### config.mk
export PLATFORM = asap7
export DESIGN_NAME = set_ctrl
export DESIGN_NICKNAME = d
export VERILOG_FILES = /design/src/rtl/set_ctrl_pkg.sv /design/src/rtl/set_ctrl_cyc_cnt.sv /design/src/rtl/set_ctrl.sv
export SDC_FILE = /design/constraint.sdc
export NUM_CORES = 1
export LEC_CHECK = 0
export ABC_AREA = 1
export BUFFER_PORTS_ARGS = -buffer_cell BUFx2_ASAP7_75t_R
export CAP_MARGIN = 20
export CORE_ASPECT_RATIO = 1.75
export CORE_MARGIN = 3
export CORE_UTILIZATION = 25
export CORNER = TC
export DETAILED_ROUTE_END_ITERATION = 6
export GPL_TIMING_DRIVEN = 0
export SYNTH_ARGS = -nofsm -noshare
export SYNTH_HDL_FRONTEND = slang
export SYNTH_SLANG_ARGS = --single-unit
### constraint.sdc
# times in ps, capacitances in fF
create_clock -name clk -period 240 [get_ports clk]
set_clock_uncertainty 15 [all_clocks]
set_input_delay 24 -clock clk [delete_from_list [all_inputs] [get_ports clk]]
set_output_delay 24 -clock clk [all_outputs]
set_load 1 [all_outputs]
### src/rtl/set_ctrl_pkg.sv
// Shared types and constants for the clock time-setting controller (set_ctrl).
package set_ctrl_pkg;

    typedef enum logic [1:0] {
        RUN  = 2'd0,
        HOUR = 2'd1,
        MIN  = 2'd2,
        SEC  = 2'd3
    } state_t;

    localparam logic [2:0] SEL_NONE = 3'b000;
    localparam logic [2:0] SEL_HOUR = 3'b100;
    localparam logic [2:0] SEL_MIN  = 3'b010;
    localparam logic [2:0] SEL_SEC  = 3'b001;

    function automatic logic [2:0] sel_of(input state_t s);
        case (s)
            HOUR:    return SEL_HOUR;
            MIN:     return SEL_MIN;
            SEC:     return SEL_SEC;
            default: return SEL_NONE;
        endcase
    endfunction

endpackage

### src/rtl/set_ctrl_cyc_cnt.sv
// Terminal-count counter 0..N-1 with synchronous clear; end_cnt flags the wrap cycle.
module cyc_cnt #(
    parameter int N = 4
) (
    input  logic clk,
    input  logic rst_n,
    input  logic clr,
    input  logic en,
    output logic end_cnt
);

    localparam int W = (N > 1) ? $clog2(N) : 1;
    localparam logic [W-1:0] LAST = W'(N - 1);

    logic [W-1:0] cnt;

    // NOTE: sequential state is written with <= so every register samples pre-edge values.
    always_ff @(posedge clk) begin
        if (!rst_n) begin
            cnt <= '0;
        end else if (clr) begin
            cnt <= '0;
        end else if (en) begin
            cnt <= (cnt == LAST) ? '0 : cnt + 1'b1;
        end
    end

    // A clear in the same cycle suppresses the terminal event.
    assign end_cnt = en && !clr && (cnt == LAST);

endmodule

### src/rtl/set_ctrl.sv
// Time-setting controller: RUN -> HOUR -> MIN -> SEC -> RUN with field blink.
// Define SET_CTRL_TIMEOUT_EN to return to RUN after T_TIMEOUT idle cycles in a set state.
module set_ctrl
    import set_ctrl_pkg::*;
#(
    parameter int T_BLINK   = 20,
    parameter int T_TIMEOUT = 100
) (
    input  logic       clk,
    input  logic       rst_n,
    input  logic       mode_vld,
    input  logic       up_vld,
    input  logic       down_vld,
    output logic [2:0] sel,
    output logic       inc,
    output logic       dec,
    output logic       run_en,
    output logic       show,
    output logic       done
);

    state_t state, state_next;
    logic   in_set;
    logic   blink_clr, blink_end;
    logic   timeout;

    assign in_set = (state != RUN);

    always_ff @(posedge clk) begin
        if (!rst_n) state <= RUN;
        else        state <= state_next;
    end

    // NOTE: state_next gets its default first so no path leaves it unassigned (no latch).
    always_comb begin
        state_next = state;
        if (mode_vld) begin
            case (state)
                RUN:     state_next = HOUR;
                HOUR:    state_next = MIN;
                MIN:     state_next = SEC;
                default: state_next = RUN;
            endcase
        end else if (timeout && in_set) begin
            state_next = RUN;
        end
    end

    // Keep the field visible while it is being adjusted or just entered.
    assign blink_clr = !in_set || (state_next != state) || up_vld || down_vld;

    cyc_cnt #(.N(T_BLINK)) u_blink (
        .clk     (clk),
        .rst_n   (rst_n),
        .clr     (blink_clr),
        .en      (in_set),
        .end_cnt (blink_end)
    );

`ifdef SET_CTRL_TIMEOUT_EN
    cyc_cnt #(.N(T_TIMEOUT)) u_idle (
        .clk     (clk),
        .rst_n   (rst_n),
        .clr     (!in_set || mode_vld || up_vld || down_vld),
        .en      (in_set),
        .end_cnt (timeout)
    );
`else
    // T_TIMEOUT only matters when the idle timer is built.
    logic unused_timeout_param;
    assign unused_timeout_param = (T_TIMEOUT > 0);
    assign timeout = 1'b0;
`endif

    always_ff @(posedge clk) begin
        if (!rst_n) begin
            sel    <= SEL_NONE;
            inc    <= 1'b0;
            dec    <= 1'b0;
            run_en <= 1'b1;
            show   <= 1'b1;
            done   <= 1'b0;
        end else begin
            sel    <= sel_of(state_next);
            run_en <= (state_next == RUN);
            inc    <= in_set && !mode_vld && up_vld && !down_vld;
            dec    <= in_set && !mode_vld && down_vld && !up_vld;
            done   <= in_set && (state_next == RUN);
            if (blink_clr)      show <= 1'b1;
            else if (blink_end) show <= ~show;
        end
    end

endmodule

## Yosys cells after proc, flatten, opt, wreduce, memory -nomap -nowiden

Cells that the tools add are included.

| word-level totals | value |
|---|---|
| register bits after elaboration | 15 |
| bits of input ports | 5 |
| output and inout port bits | 8 |
| logic and storage cells | 42 |

| cells by class | value |
|---|---|
| $add $sub $neg | 1 |
| equal/unequal tests | 7 |
| mux-type cells | 4 |
| bitwise logic cells | 2 |
| reduce and logical (&&, ||, !) cells | 20 |

Operators by type and width:

| operator | number |
|---|---|
| case mux 3 bit (3 select lines) | 1 |
| logical AND 1 bit | 8 |
| == test 2 bit, second input constant | 3 |
| case mux 2 bit (3 select lines) | 1 |
| adder 5 x 1 -> 5 bit, second input constant | 1 |
| == test 5 bit, second input constant | 1 |
| zero test 1 bit | 5 |
| two-way mux 5 bit | 1 |
| == test 2 x 1 -> 1 bit, second input constant | 2 |
| zero test 2 bit | 2 |
| logical OR 1 bit | 3 |
| two-way mux 2 bit | 1 |
| inequality test 2 bit | 1 |
| inverter 1 bit | 2 |
| nonzero test 2 bit | 1 |
| OR reduction 2 bit | 1 |

## Logic depth before layout (Yosys ltp)

Gate-level depths: netlist (run 1).

| logic depth | value |
|---|---|
| depth in word-level cells | 10 |
| depth in mapped cells | 5 |
| mapped depth without buffers | 5 |

## Modules after synthesis

Synthesis (run 1) repeated with hierarchy kept, for this count alone.

| unflattened totals | value |
|---|---|
| cell total of the unflattened synthesis | 82 |
| area, all modules | 10.818 um^2 |

Modules (own cells, without submodules):

| module | instances | cells an instance | area an instance (um^2) | sequential area each (um^2) |
|---|---|---|---|---|
| set_ctrl | 1 | 48 | 6.459 | 2.916 |
| cyc_cnt | 1 | 34 | 4.359 | 1.458 |

## Worst setup path before layout (run 1)

Ideal clock, no wire load.

| timing | value |
|---|---|
| kind | register -> register |
| start point | register state[1] |
| end point | register u_blink.cnt[4] |
| setup time | 20.5 ps |
| data arrival time | 163.9 ps |
| data required time | 204.5 ps |
| slack | 40.6 ps |
| cell stages (with the launch flop) | 5 |
| buffers on the path | 0 |
| clock period less this slack | 199.4 ps |
| cells stage by stage | DFFHQNx1 NAND2x2 NAND3x1 XOR2x2 NOR2x1 |

| between the ends | value |
|---|---|
| cells in the longest elaborated chain, start to end | 8 |
| elaborated cells between the ends (all ways) | 12 |
| classes of those cells | eq/ne (3); mux (2); reduce/logical (7) |

Ends and longest elaborated chain:

| what | RTL line | RTL |
|---|---|---|
| from (decl) | set_ctrl.sv:22 | `state_t state, state_next;` |
| from (signal assigned) | set_ctrl.sv:31 | `else state <= state_next;` |
| == test 2 bit (tied with other cells) | set_ctrl.sv:38 | `case (state)` |
| case mux 2 bit (3 select lines) | set_ctrl.sv:38 |  |
| two-way mux 2 bit | set_ctrl.sv:37 | `if (mode_vld) begin` |
| inequality test 2 bit | set_ctrl.sv:50 | `assign blink_clr = !in_set \|\| (state_next != state) \|\| up_vld \|\| down_vld;` |
| logical OR 1 bit (3 in series) | set_ctrl.sv:50 |  |
| OR reduction 2 bit (no line) | n/a |  |
| to (signal assigned) | set_ctrl_cyc_cnt.sv:24 | `cnt <= (cnt == LAST) ? '0 : cnt + 1'b1;` |
| to (decl) | set_ctrl_cyc_cnt.sv:15 | `logic [W-1:0] cnt;` |

Parallel ways exist; a longest one is shown, timed or not.
A chain may end at the register's enable or synchronous reset.

## Worst setup path after layout (run 1)

| timing | value |
|---|---|
| start point | register state[1] |
| end point | register done |

| between the ends | value |
|---|---|
| cells in the longest elaborated chain, start to end | 5 |
| elaborated cells between the ends (all ways) | 8 |
| classes of those cells | eq/ne (2); mux (2); reduce/logical (4) |

Ends and longest elaborated chain:

| what | RTL line | RTL |
|---|---|---|
| == test 2 bit (tied with other cells) | set_ctrl.sv:38 |  |
| case mux 2 bit (3 select lines) | set_ctrl.sv:38 |  |
| two-way mux 2 bit | set_ctrl.sv:37 |  |
| zero test 2 bit | set_ctrl.sv:88 | `done <= in_set && (state_next == RUN);` |
| logical AND 1 bit * | set_ctrl.sv:88 |  |
| to (signal assigned) | set_ctrl.sv:88 |  |
| to (decl) | set_ctrl.sv:19 | `output logic done` |

Every way passes the cells marked *; elsewhere a longest branch is shown, timed or not.

==> run metrics, run 1 <==
status=complete, no violations; deepest clock path buffer count=2; Max Fclk=4.86 GHz; main area contributors after synthesis=DFFHQNx1 46%, INVx1 7.7%, NAND3x1 6.7%; drt wl/cell=1.05 um; Resized Gates After CTS=0; port buffer count=12; unrepaired setup endpoints after global routing=no; worst vdd ir=1.90 mV; total grt overflow=0; Hold Fails Final Rpt=0; clock latency at the later pin of the worst-skew pair=42 ps; DR WL M3=92 um; cell count after synthesis=72; Min-Delay Startpoint=mode_vld; crit start category=flop; crit-path max FO=5; Seq/Total Area, Yosys=0.455; Crit path largest cell delay=81 ps; average size of a mapped cell=0.133 sq um; largest net degree at the start of global routing=9; WP data required=256 ps; die height=14.2 um; detailed-route vias per instance=3.88; routed via count=590; Clock Tree Root=BUFx2; Worst R2R Start=state[1]; class of the tightest hold or removal check=input port to flop; H-tree levels=1; drt drc=0; area grow syn2layout=34.3%; Ports=13; Tot Pwr=0.140 mW; Chip Width=10.7 um; P_leak=9.96 nW; Core Box Area=36.4 sq um; Inserted Clock Buffers=3; WP buf/inv=0; measured slew at the worst slew-check pin=70.6 ps; all-layer global routing usage=0.0141; Final nets=100; beginning of the critical path=state[1]; M4 WL=17 um; Final Cycle Share=0.857; Starting Density=0.264; CTS clk-pin slew, worst paths=26 ps; Netlist cell types=22; share of cells above drive strength 1=0.362; max-cap viol count=0; Post-Syn Nets=77; first-pass GRT wire length=250 um; DRT antenna net count=0; drt first pass iters=2; PD cells=10900 mW/mm^2; Final min period=206 ps; Worst Setup Path Type=flop to flop; Max-slew headroom=0.779; Top delay family on crit path=flip-flops; Final setup viols=0; Max Slew Vio Count=0; Antenna Cells=0; fin cells=152; Cell Area, Synth=9.61 sq um; #FFs+latches synth=15; Cells after DPL=142; yosys warns=1; hpwl dp=144 um; Sink Count=15; GP Congestion=0.494; Yosys top cell area share=0.455; crit path cell chain=XOR2x1, AOI21x1, AND3x1; TritonCTS clock tree=done; Post-Route Setup TNS=0 ps; WL final=160 um; Worst EP arrival=222 ps; slowest CP cell=DFFHQNx1; vias in the first global route=611; DRT M2 WL=40 um; die area=152 sq um; Row Count=29; Yosys top cell by area=DFFHQNx1; Setup crit end kind=flop; DRT iter0 DRCs=3
==> layout by cell type, fill, tap and decap left out <==
| cell type | Yosys | routed |
|---|---|---|
| AND3x1 | 4 | 4 |
| NOR2x1 | 7 | 7 |
| AND5x1 | 1 | 1 |
| AO21x1 | 2 | 2 |
| XOR2x2 | 2 | 2 |
| DFFHQNx1 | 15 | 15 |
| NOR2x2 | 1 | 1 |
| AND4x1 | 1 | 1 |
| OA21x2 | 1 | 1 |
| XOR2x1 | 1 | 1 |
| BUFx2 | 0 | 22 |
| AND2x2 | 3 | 3 |
| NOR3x1 | 1 | 1 |
| AND2x4 | 1 | 1 |
| AOI21x1 | 2 | 2 |
| OAI21x1 | 1 | 1 |
| XNOR2x2 | 1 | 1 |
| NAND3x1 | 4 | 4 |
| INVx3 | 1 | 1 |
| NAND2x1 | 4 | 4 |
| AND3x2 | 1 | 1 |
| NAND2x2 | 1 | 1 |
| INVx1 | 17 | 17 |
==> cells in the mapped netlist <==
| cell type | instances |
|---|---|
| AND2x4 | 1 |
| NOR2x1 | 7 |
| AND3x1 | 4 |
| AO21x1 | 2 |
| NAND2x2 | 1 |
| XOR2x2 | 2 |
| NOR2x2 | 1 |
| AOI21x1 | 2 |
| AND5x1 | 1 |
| OAI21x1 | 1 |
| NOR3x1 | 1 |
| AND2x2 | 3 |
| AND4x1 | 1 |
| XOR2x1 | 1 |
| INVx1 | 17 |
| DFFHQNx1 | 15 |
| AND3x2 | 1 |
| INVx3 | 1 |
| XNOR2x2 | 1 |
| NAND3x1 | 4 |
| NAND2x1 | 4 |
| OA21x2 | 1 |
==> flip-flops by register name, indices dropped and copies added, names as in the netlist <==
signal       count
u_blink.cnt      5
sel              3
state            2
dec              1
done             1
inc              1
run_en           1
show             1
==> metrics by stage <==
stage | worst slack [ps] | hold WS (ps) | area [sq um] | utilization
6_report | 34.2 | 2.12 | 12.9 | 0.355
5_1_grt | 28.1 | 0.168 | 12.9 | 0.355
4_1_cts | 33.4 | 1.13 | 12.9 | 0.355
3_5_place_dp | 31.6 | 31.7 | 12.2 | 0.335
3_3_place_gp | 31.1 | 32.2 | 12.2 | 0.335
2_1_floorplan | 40.6 | 11.6 | 9.61 | -
==> worst paths after layout <==
kind,slack (ps),cells past startpoint,endpoint
setup / recovery,34,3,done
hold / removal,2,3,u_blink.cnt[0]
setup reg to reg,34,3,done
hold reg to reg,53,2,show
==> routing by layer <==
layer  vias up  global-route usage  part of all wire
M4          12              0.0118              0.11
M3          18              0.0337              0.58
M7           -                   0                 0
M1         260                   -                 -
M6           0                   0                 0
M2         300              0.0150              0.25
M5           0             0.00800             0.056
==> area by class of cell <==
type | count | area, sq um
multi-input cells | 39 | 4.42
clock buffers | 4 | 0.292
well taps | 58 | 1.69
flip-flops and latches | 15 | 4.37
inverters | 18 | 0.816
repair buffers | 18 | 1.31
fillers | 202 | 23.5
==> cells by family after synthesis <==
kind of cell	share of synthesized area
xor+xnor	0.0683
flops	0.455
compound gates	0.0653
buf+inv	0.0850
simple gates	0.326
==> timing repair <==
item | 4_1_cts | 5_1_grt
setup buffers | 0 | 0
hold endpoints to repair | 8 | 0
hold buffers | 6 | 0
==> worst register-to-register path, stage by stage (launching register included) <==
cell and delay, ps:
DFFHQNx1 81, XOR2x1 36, AOI21x1 30, AND3x1 32
==> power by group <==
| part | internal [mW] | total (mW) | switching [mW] |
|---|---|---|---|
| Clock | 0.0170 | 0.0395 | 0.0226 |
| Combinational | 0.00934 | 0.0197 | 0.0103 |
| Sequential | 0.0780 | 0.0809 | 0.00288 |
Power figures use the tool's default switching activity.
==> inputs of run 2 (changes only) <==
CORE_ASPECT_RATIO = default   (was 1.75)
CORE_UTILIZATION = 53   (was 25)
CTS_BUF_LIST = BUFx16f_ASAP7_75t_R   (was default)
PLACE_DENSITY = 0.77   (was default)
SKIP_LAST_GASP = 1   (was default)
==> run metrics, run 2 (synthesis results as in run 1) <==
largest net degree at the start of global routing=9; slowest CP cell=DFFHQNx1; r2r endpoint=u_blink.cnt[4]; vias in the first global route=560; unrepaired setup endpoints after global routing=no; crit-path max FO=5; Chip Width=10.3 um; TritonCTS clock tree=done; Hold Path Stages=2; most frequent cells in the layout=18 x INVx1, 15 x DFFHQNx1, 14 x BUFx2; share of cells above drive strength 1=0.322; Ports=13; Clock Power Share=0.536; Final Cycle Share=0.848; max reg flops=5; Row Count=14; WP data required=247 ps; sequential share of power=0.377; beginning of the critical path=state[1]; Hold Fails Final Rpt=0; post-CTS setup buffers=0; first-pass GRT wire length=257 um; Tot Pwr=0.219 mW; GP Congestion=0.457; Max Slew Vio Count=0; Core Box Area=15.9 sq um; class of the tightest hold or removal check=input port to flop; status=complete, no violations; Net Switching=0.0435 mW; WL final=163 um; clock latency at the later pin of the worst-skew pair=35 ps; Starting Density=0.603; PD cells=17600 mW/mm^2; Worst EP arrival=210 ps; Min-Delay Startpoint=rst_n; total grt overflow=0; Final setup viols=0; Crit path largest cell delay=76 ps; Final nets=96; Filler cells=88; Post-Route Setup TNS=0 ps; DRT M2 WL=62 um; M4 WL=14 um; port buffer count=12; hpwl dp=134 um; Sink Count=15; area grow syn2layout=29.6%; drt drc=0; H-tree levels=1; R2R setup slack=37 ps; crit start category=flop; die height=10.3 um; Switching Share=0.199; crit path cell chain=NAND2x2, NAND3x1, XOR2x2, NOR2x1; drt wl/cell=1.38 um; routed via count=595; DRT antenna net count=0; max-cap viol count=0; measured slew at the worst slew-check pin=67.4 ps; Antenna Cells=0; Comb pwr share=0.087; P_leak=10.9 nW; Setup crit end kind=flop; reg2reg path depth=4; worst vdd ir=6.06 mV; Worst R2R Start=state[1]; Worst Setup Path Type=flop to flop; all-layer global routing usage=0.0210; top flop regs=u_blink.cnt: 5 flops, sel: 3 flops, state: 2 flops; drt first pass iters=3; DR WL M3=69 um; CTS clk-pin slew, worst paths=9 ps; Max-slew headroom=0.789; deepest clock path buffer count=2; Hold Crit Endpoint=inc; cell internal pwr=0.176 mW; Clock Tree Root=BUFx16f; die area=105 sq um; detailed-route vias per instance=5.04; Max Fclk=4.92 GHz; DRT iter0 DRCs=6; Most flops, register=u_blink.cnt; most common cell after layout, fill and taps aside=INVx1; Inserted Clock Buffers=3; Final min period=203 ps
## run 2: changes by cell type in the layout (fill, tap and decap cells not counted)
cell     previous run  this run
BUFx16f             0         3
BUFx2              22        14
INVx1              17        18
## run 2: through the flow
step / instance area, sq um / setup slack (ps) / utilization / instances / hold WS, ps
2_1_floorplan: 9.61 / 40.6 / - / 72 / 11.6
3_3_place_gp: 11.3 / 33.4 / 0.710 / 112 / 30.9
3_5_place_dp: 11.3 / 32.9 / 0.710 / 112 / 31.2
4_1_cts: 12.5 / 36.7 / 0.782 / 118 / 1.49
5_1_grt: 12.5 / 30.5 / 0.782 / 118 / 2.33
6_report: 12.5 / 36.6 / 0.782 / 118 / 1.43
## run 2: final cells by class
type	count	area [sq um]	area share
repair buffers	14	1.02	0.0820
multi-input cells	39	4.42	0.355
well taps	28	0.816	0.0656
inverters	18	0.816	0.0656
flip-flops and latches	15	4.37	0.351
clock buffers	3	0.962	0.0773
clock inverters	1	0.0437	0.00351
## run 2: how the worst max path moves through the flow
stage	to	depth (start not counted)
finish	u_blink.cnt[4]	4
global route	u_blink.cnt[4]	4
CTS	u_blink.cnt[4]	4
detailed placement	u_blink.cnt[4]	4
global placement	u_blink.cnt[4]	4
floorplan	u_blink.cnt[4]	4
## run 2: what timing repair did
| item | 4_1_cts | 5_1_grt |
|---|---|---|
| setup endpoints to repair | 0 | 0 |
| resized for setup | 0 | 0 |
| endpoints found under the hold margin | 2 | 0 |
| hold buffers | 2 | 0 |
## run 2: routing by layer
metal	part of all wire	track usage
M2	0.38	0.0409
M3	0.42	0.0336
M4	0.086	0.0157
M5	0.098	0.0146
M6	0	0
M7	0	0
## run 2: critical path: cells and delay by family (launching register included)
family           cells  cell delay, ps
flip-flops           1              76
AND/OR/NAND/NOR      3              65
XOR/XNOR             1              33
## run 2: power by group through the flow
stage / clock, mW / sequential [mW] / combinational (mW)
final: 0.117 / 0.0826 / 0.0191
after global routing: 0.121 / 0.0827 / 0.0203
after CTS: 0.118 / 0.0826 / 0.0195
after detailed placement: 0 / 0.0840 / 0.0187
after global placement: 0 / 0.0840 / 0.0184
after floorplan: 0 / 0.0839 / 0.0130
==> inputs of run 3 (changes only) <==
clock period = 200 ps   (was 240 ps; I/O delays follow)
==> run metrics, run 3 (synthesis results as in run 1) <==
crit path cell chain=XOR2x1, AOI21x1, AND3x1; vias in the first global route=562; Final nets=98; post-place setup slack=-7.13 ps; clock latency at the later pin of the worst-skew pair=35 ps; most common cell after layout, fill and taps aside=INVx1; P_leak=11.3 nW; Max Slew Vio Count=0; Critical Path Stages=3; Sink Count=15; Clock Tree Root=BUFx16f; TritonCTS clock tree=done; DRT M2 WL=63 um; cell internal pwr=0.211 mW; max reg flops=5; hpwl dp=134 um; Tot Pwr=0.264 mW; first-pass GRT wire length=261 um; r2r endpoint=done; largest net degree at the start of global routing=9; Clock Power Share=0.534; crit path to=done; H-tree levels=1; Hold WS=6.57 ps; Final min period=198 ps; Worst R2R Start=state[1]; post-CTS setup buffers=0; sequential share of power=0.376; R2R setup slack=2 ps; Top delay family on crit path=flip-flops; DRT antenna net count=0; design area=12.7 sq um; max-cap viol count=0; port buffer count=12; all-layer global routing usage=0.0213; slowest CP cell=DFFHQNx2; WP buf/inv=0; reg2reg path depth=3; measured slew at the worst slew-check pin=46.1 ps; Filler cells=89; top flop regs=u_blink.cnt: 5 flops, sel: 3 flops, state: 2 flops; drt first pass iters=3; Hold Fails Final Rpt=0; area grow syn2layout=32.5%; drt wl/cell=1.40 um; Setup crit end kind=flop; Row Count=14; Final WS setup=1.66 ps; CTS clk-pin slew, worst paths=9 ps; share of cells above drive strength 1=0.359; most frequent cells in the layout=18 x INVx1, 16 x BUFx2, 13 x DFFHQNx1; Switching Share=0.199; Comb pwr share=0.090; Final setup viols=0; GP Congestion=0.457; Max-slew headroom=0.856; Worst Setup Path Type=flop to flop; Inserted Clock Buffers=3; class of the tightest hold or removal check=input port to flop; Post-Route Setup TNS=0 ps; Chip Width=10.3 um; worst vdd ir=7.27 mV; Cells after DPL=112; crit start category=flop; status=complete, no violations; crit-path max FO=5; routed via count=603; PD cells=20700 mW/mm^2; fin cells=120; WL final=168 um; Net Switching=0.0526 mW; Worst EP arrival=205 ps; area post-placement=11.3 sq um; Core Box Area=15.9 sq um; Starting Density=0.603; total grt overflow=0; WP data required=207 ps; unrepaired setup endpoints after global routing=yes; DR WL M3=75 um; die height=10.3 um; Crit path largest cell delay=75 ps; Most flops, register=u_blink.cnt; detailed-route vias per instance=5.03; Final Core Density=0.799; beginning of the critical path=state[1]; Ports=13; die area=105 sq um; Final Cycle Share=0.992; DRT iter0 DRCs=9; M4 WL=16 um; deepest clock path buffer count=2; Max Fclk=5.04 GHz; Antenna Cells=0; drt drc=0
run 3: routing by layer:
metal | up-vias | GRT usage | part of all wire
M4 | 16 | 0.0165 | 0.095
M2 | 309 | 0.0405 | 0.38
M7 | - | 0 | 0
M5 | 0 | 0.0127 | 0.077
M6 | 0 | 0 | 0
M1 | 256 | - | -
M3 | 22 | 0.0362 | 0.45
run 3: worst min-delay path, cell delays in order:
cell    delay, ps
BUFx2          15
BUFx2          18
AND3x1         15
run 3: worst min-delay path by stage:
| stage | startpoint | endpoint | slack [ps] | cells after the start |
|---|---|---|---|---|
| after CTS | down_vld | dec | 6 | 3 |
| after floorplan | down_vld | dec | 8 | 1 |
| after global routing | down_vld | dec | 7 | 3 |
| after detailed placement | down_vld | dec | 27 | 2 |
| final | down_vld | dec | 7 | 3 |
| after global placement | down_vld | dec | 27 | 2 |
run 3: what timing repair did:
| action | CTS | global route |
|---|---|---|
| pin swaps | 0 | 1 |
| hold buffers | 4 | 0 |
| resized for setup | 2 | 1 |
| endpoints found under the setup margin | 3 | 3 |
| endpoints found under the hold margin | 4 | 0 |
run 3: layout make-up:
type / count / area, sq um / area share
timing repair buffer: 16 / 1.17 / 0.0916
tap: 28 / 0.816 / 0.0641
inverter: 18 / 0.816 / 0.0641
clock buffer: 3 / 0.962 / 0.0756
clock inverter: 1 / 0.0437 / 0.00344
sequential: 15 / 4.40 / 0.346
multi-input combinational: 39 / 4.52 / 0.355
run 3: power by group through the flow:
stage	Clock, mW	Combinational (mW)	Sequential, mW
after floorplan	0	0.0156	0.101
after global placement	0	0.0221	0.101
after detailed placement	0	0.0225	0.101
after CTS	0.142	0.0238	0.0994
after global routing	0.145	0.0251	0.0996
final	0.141	0.0238	0.0994
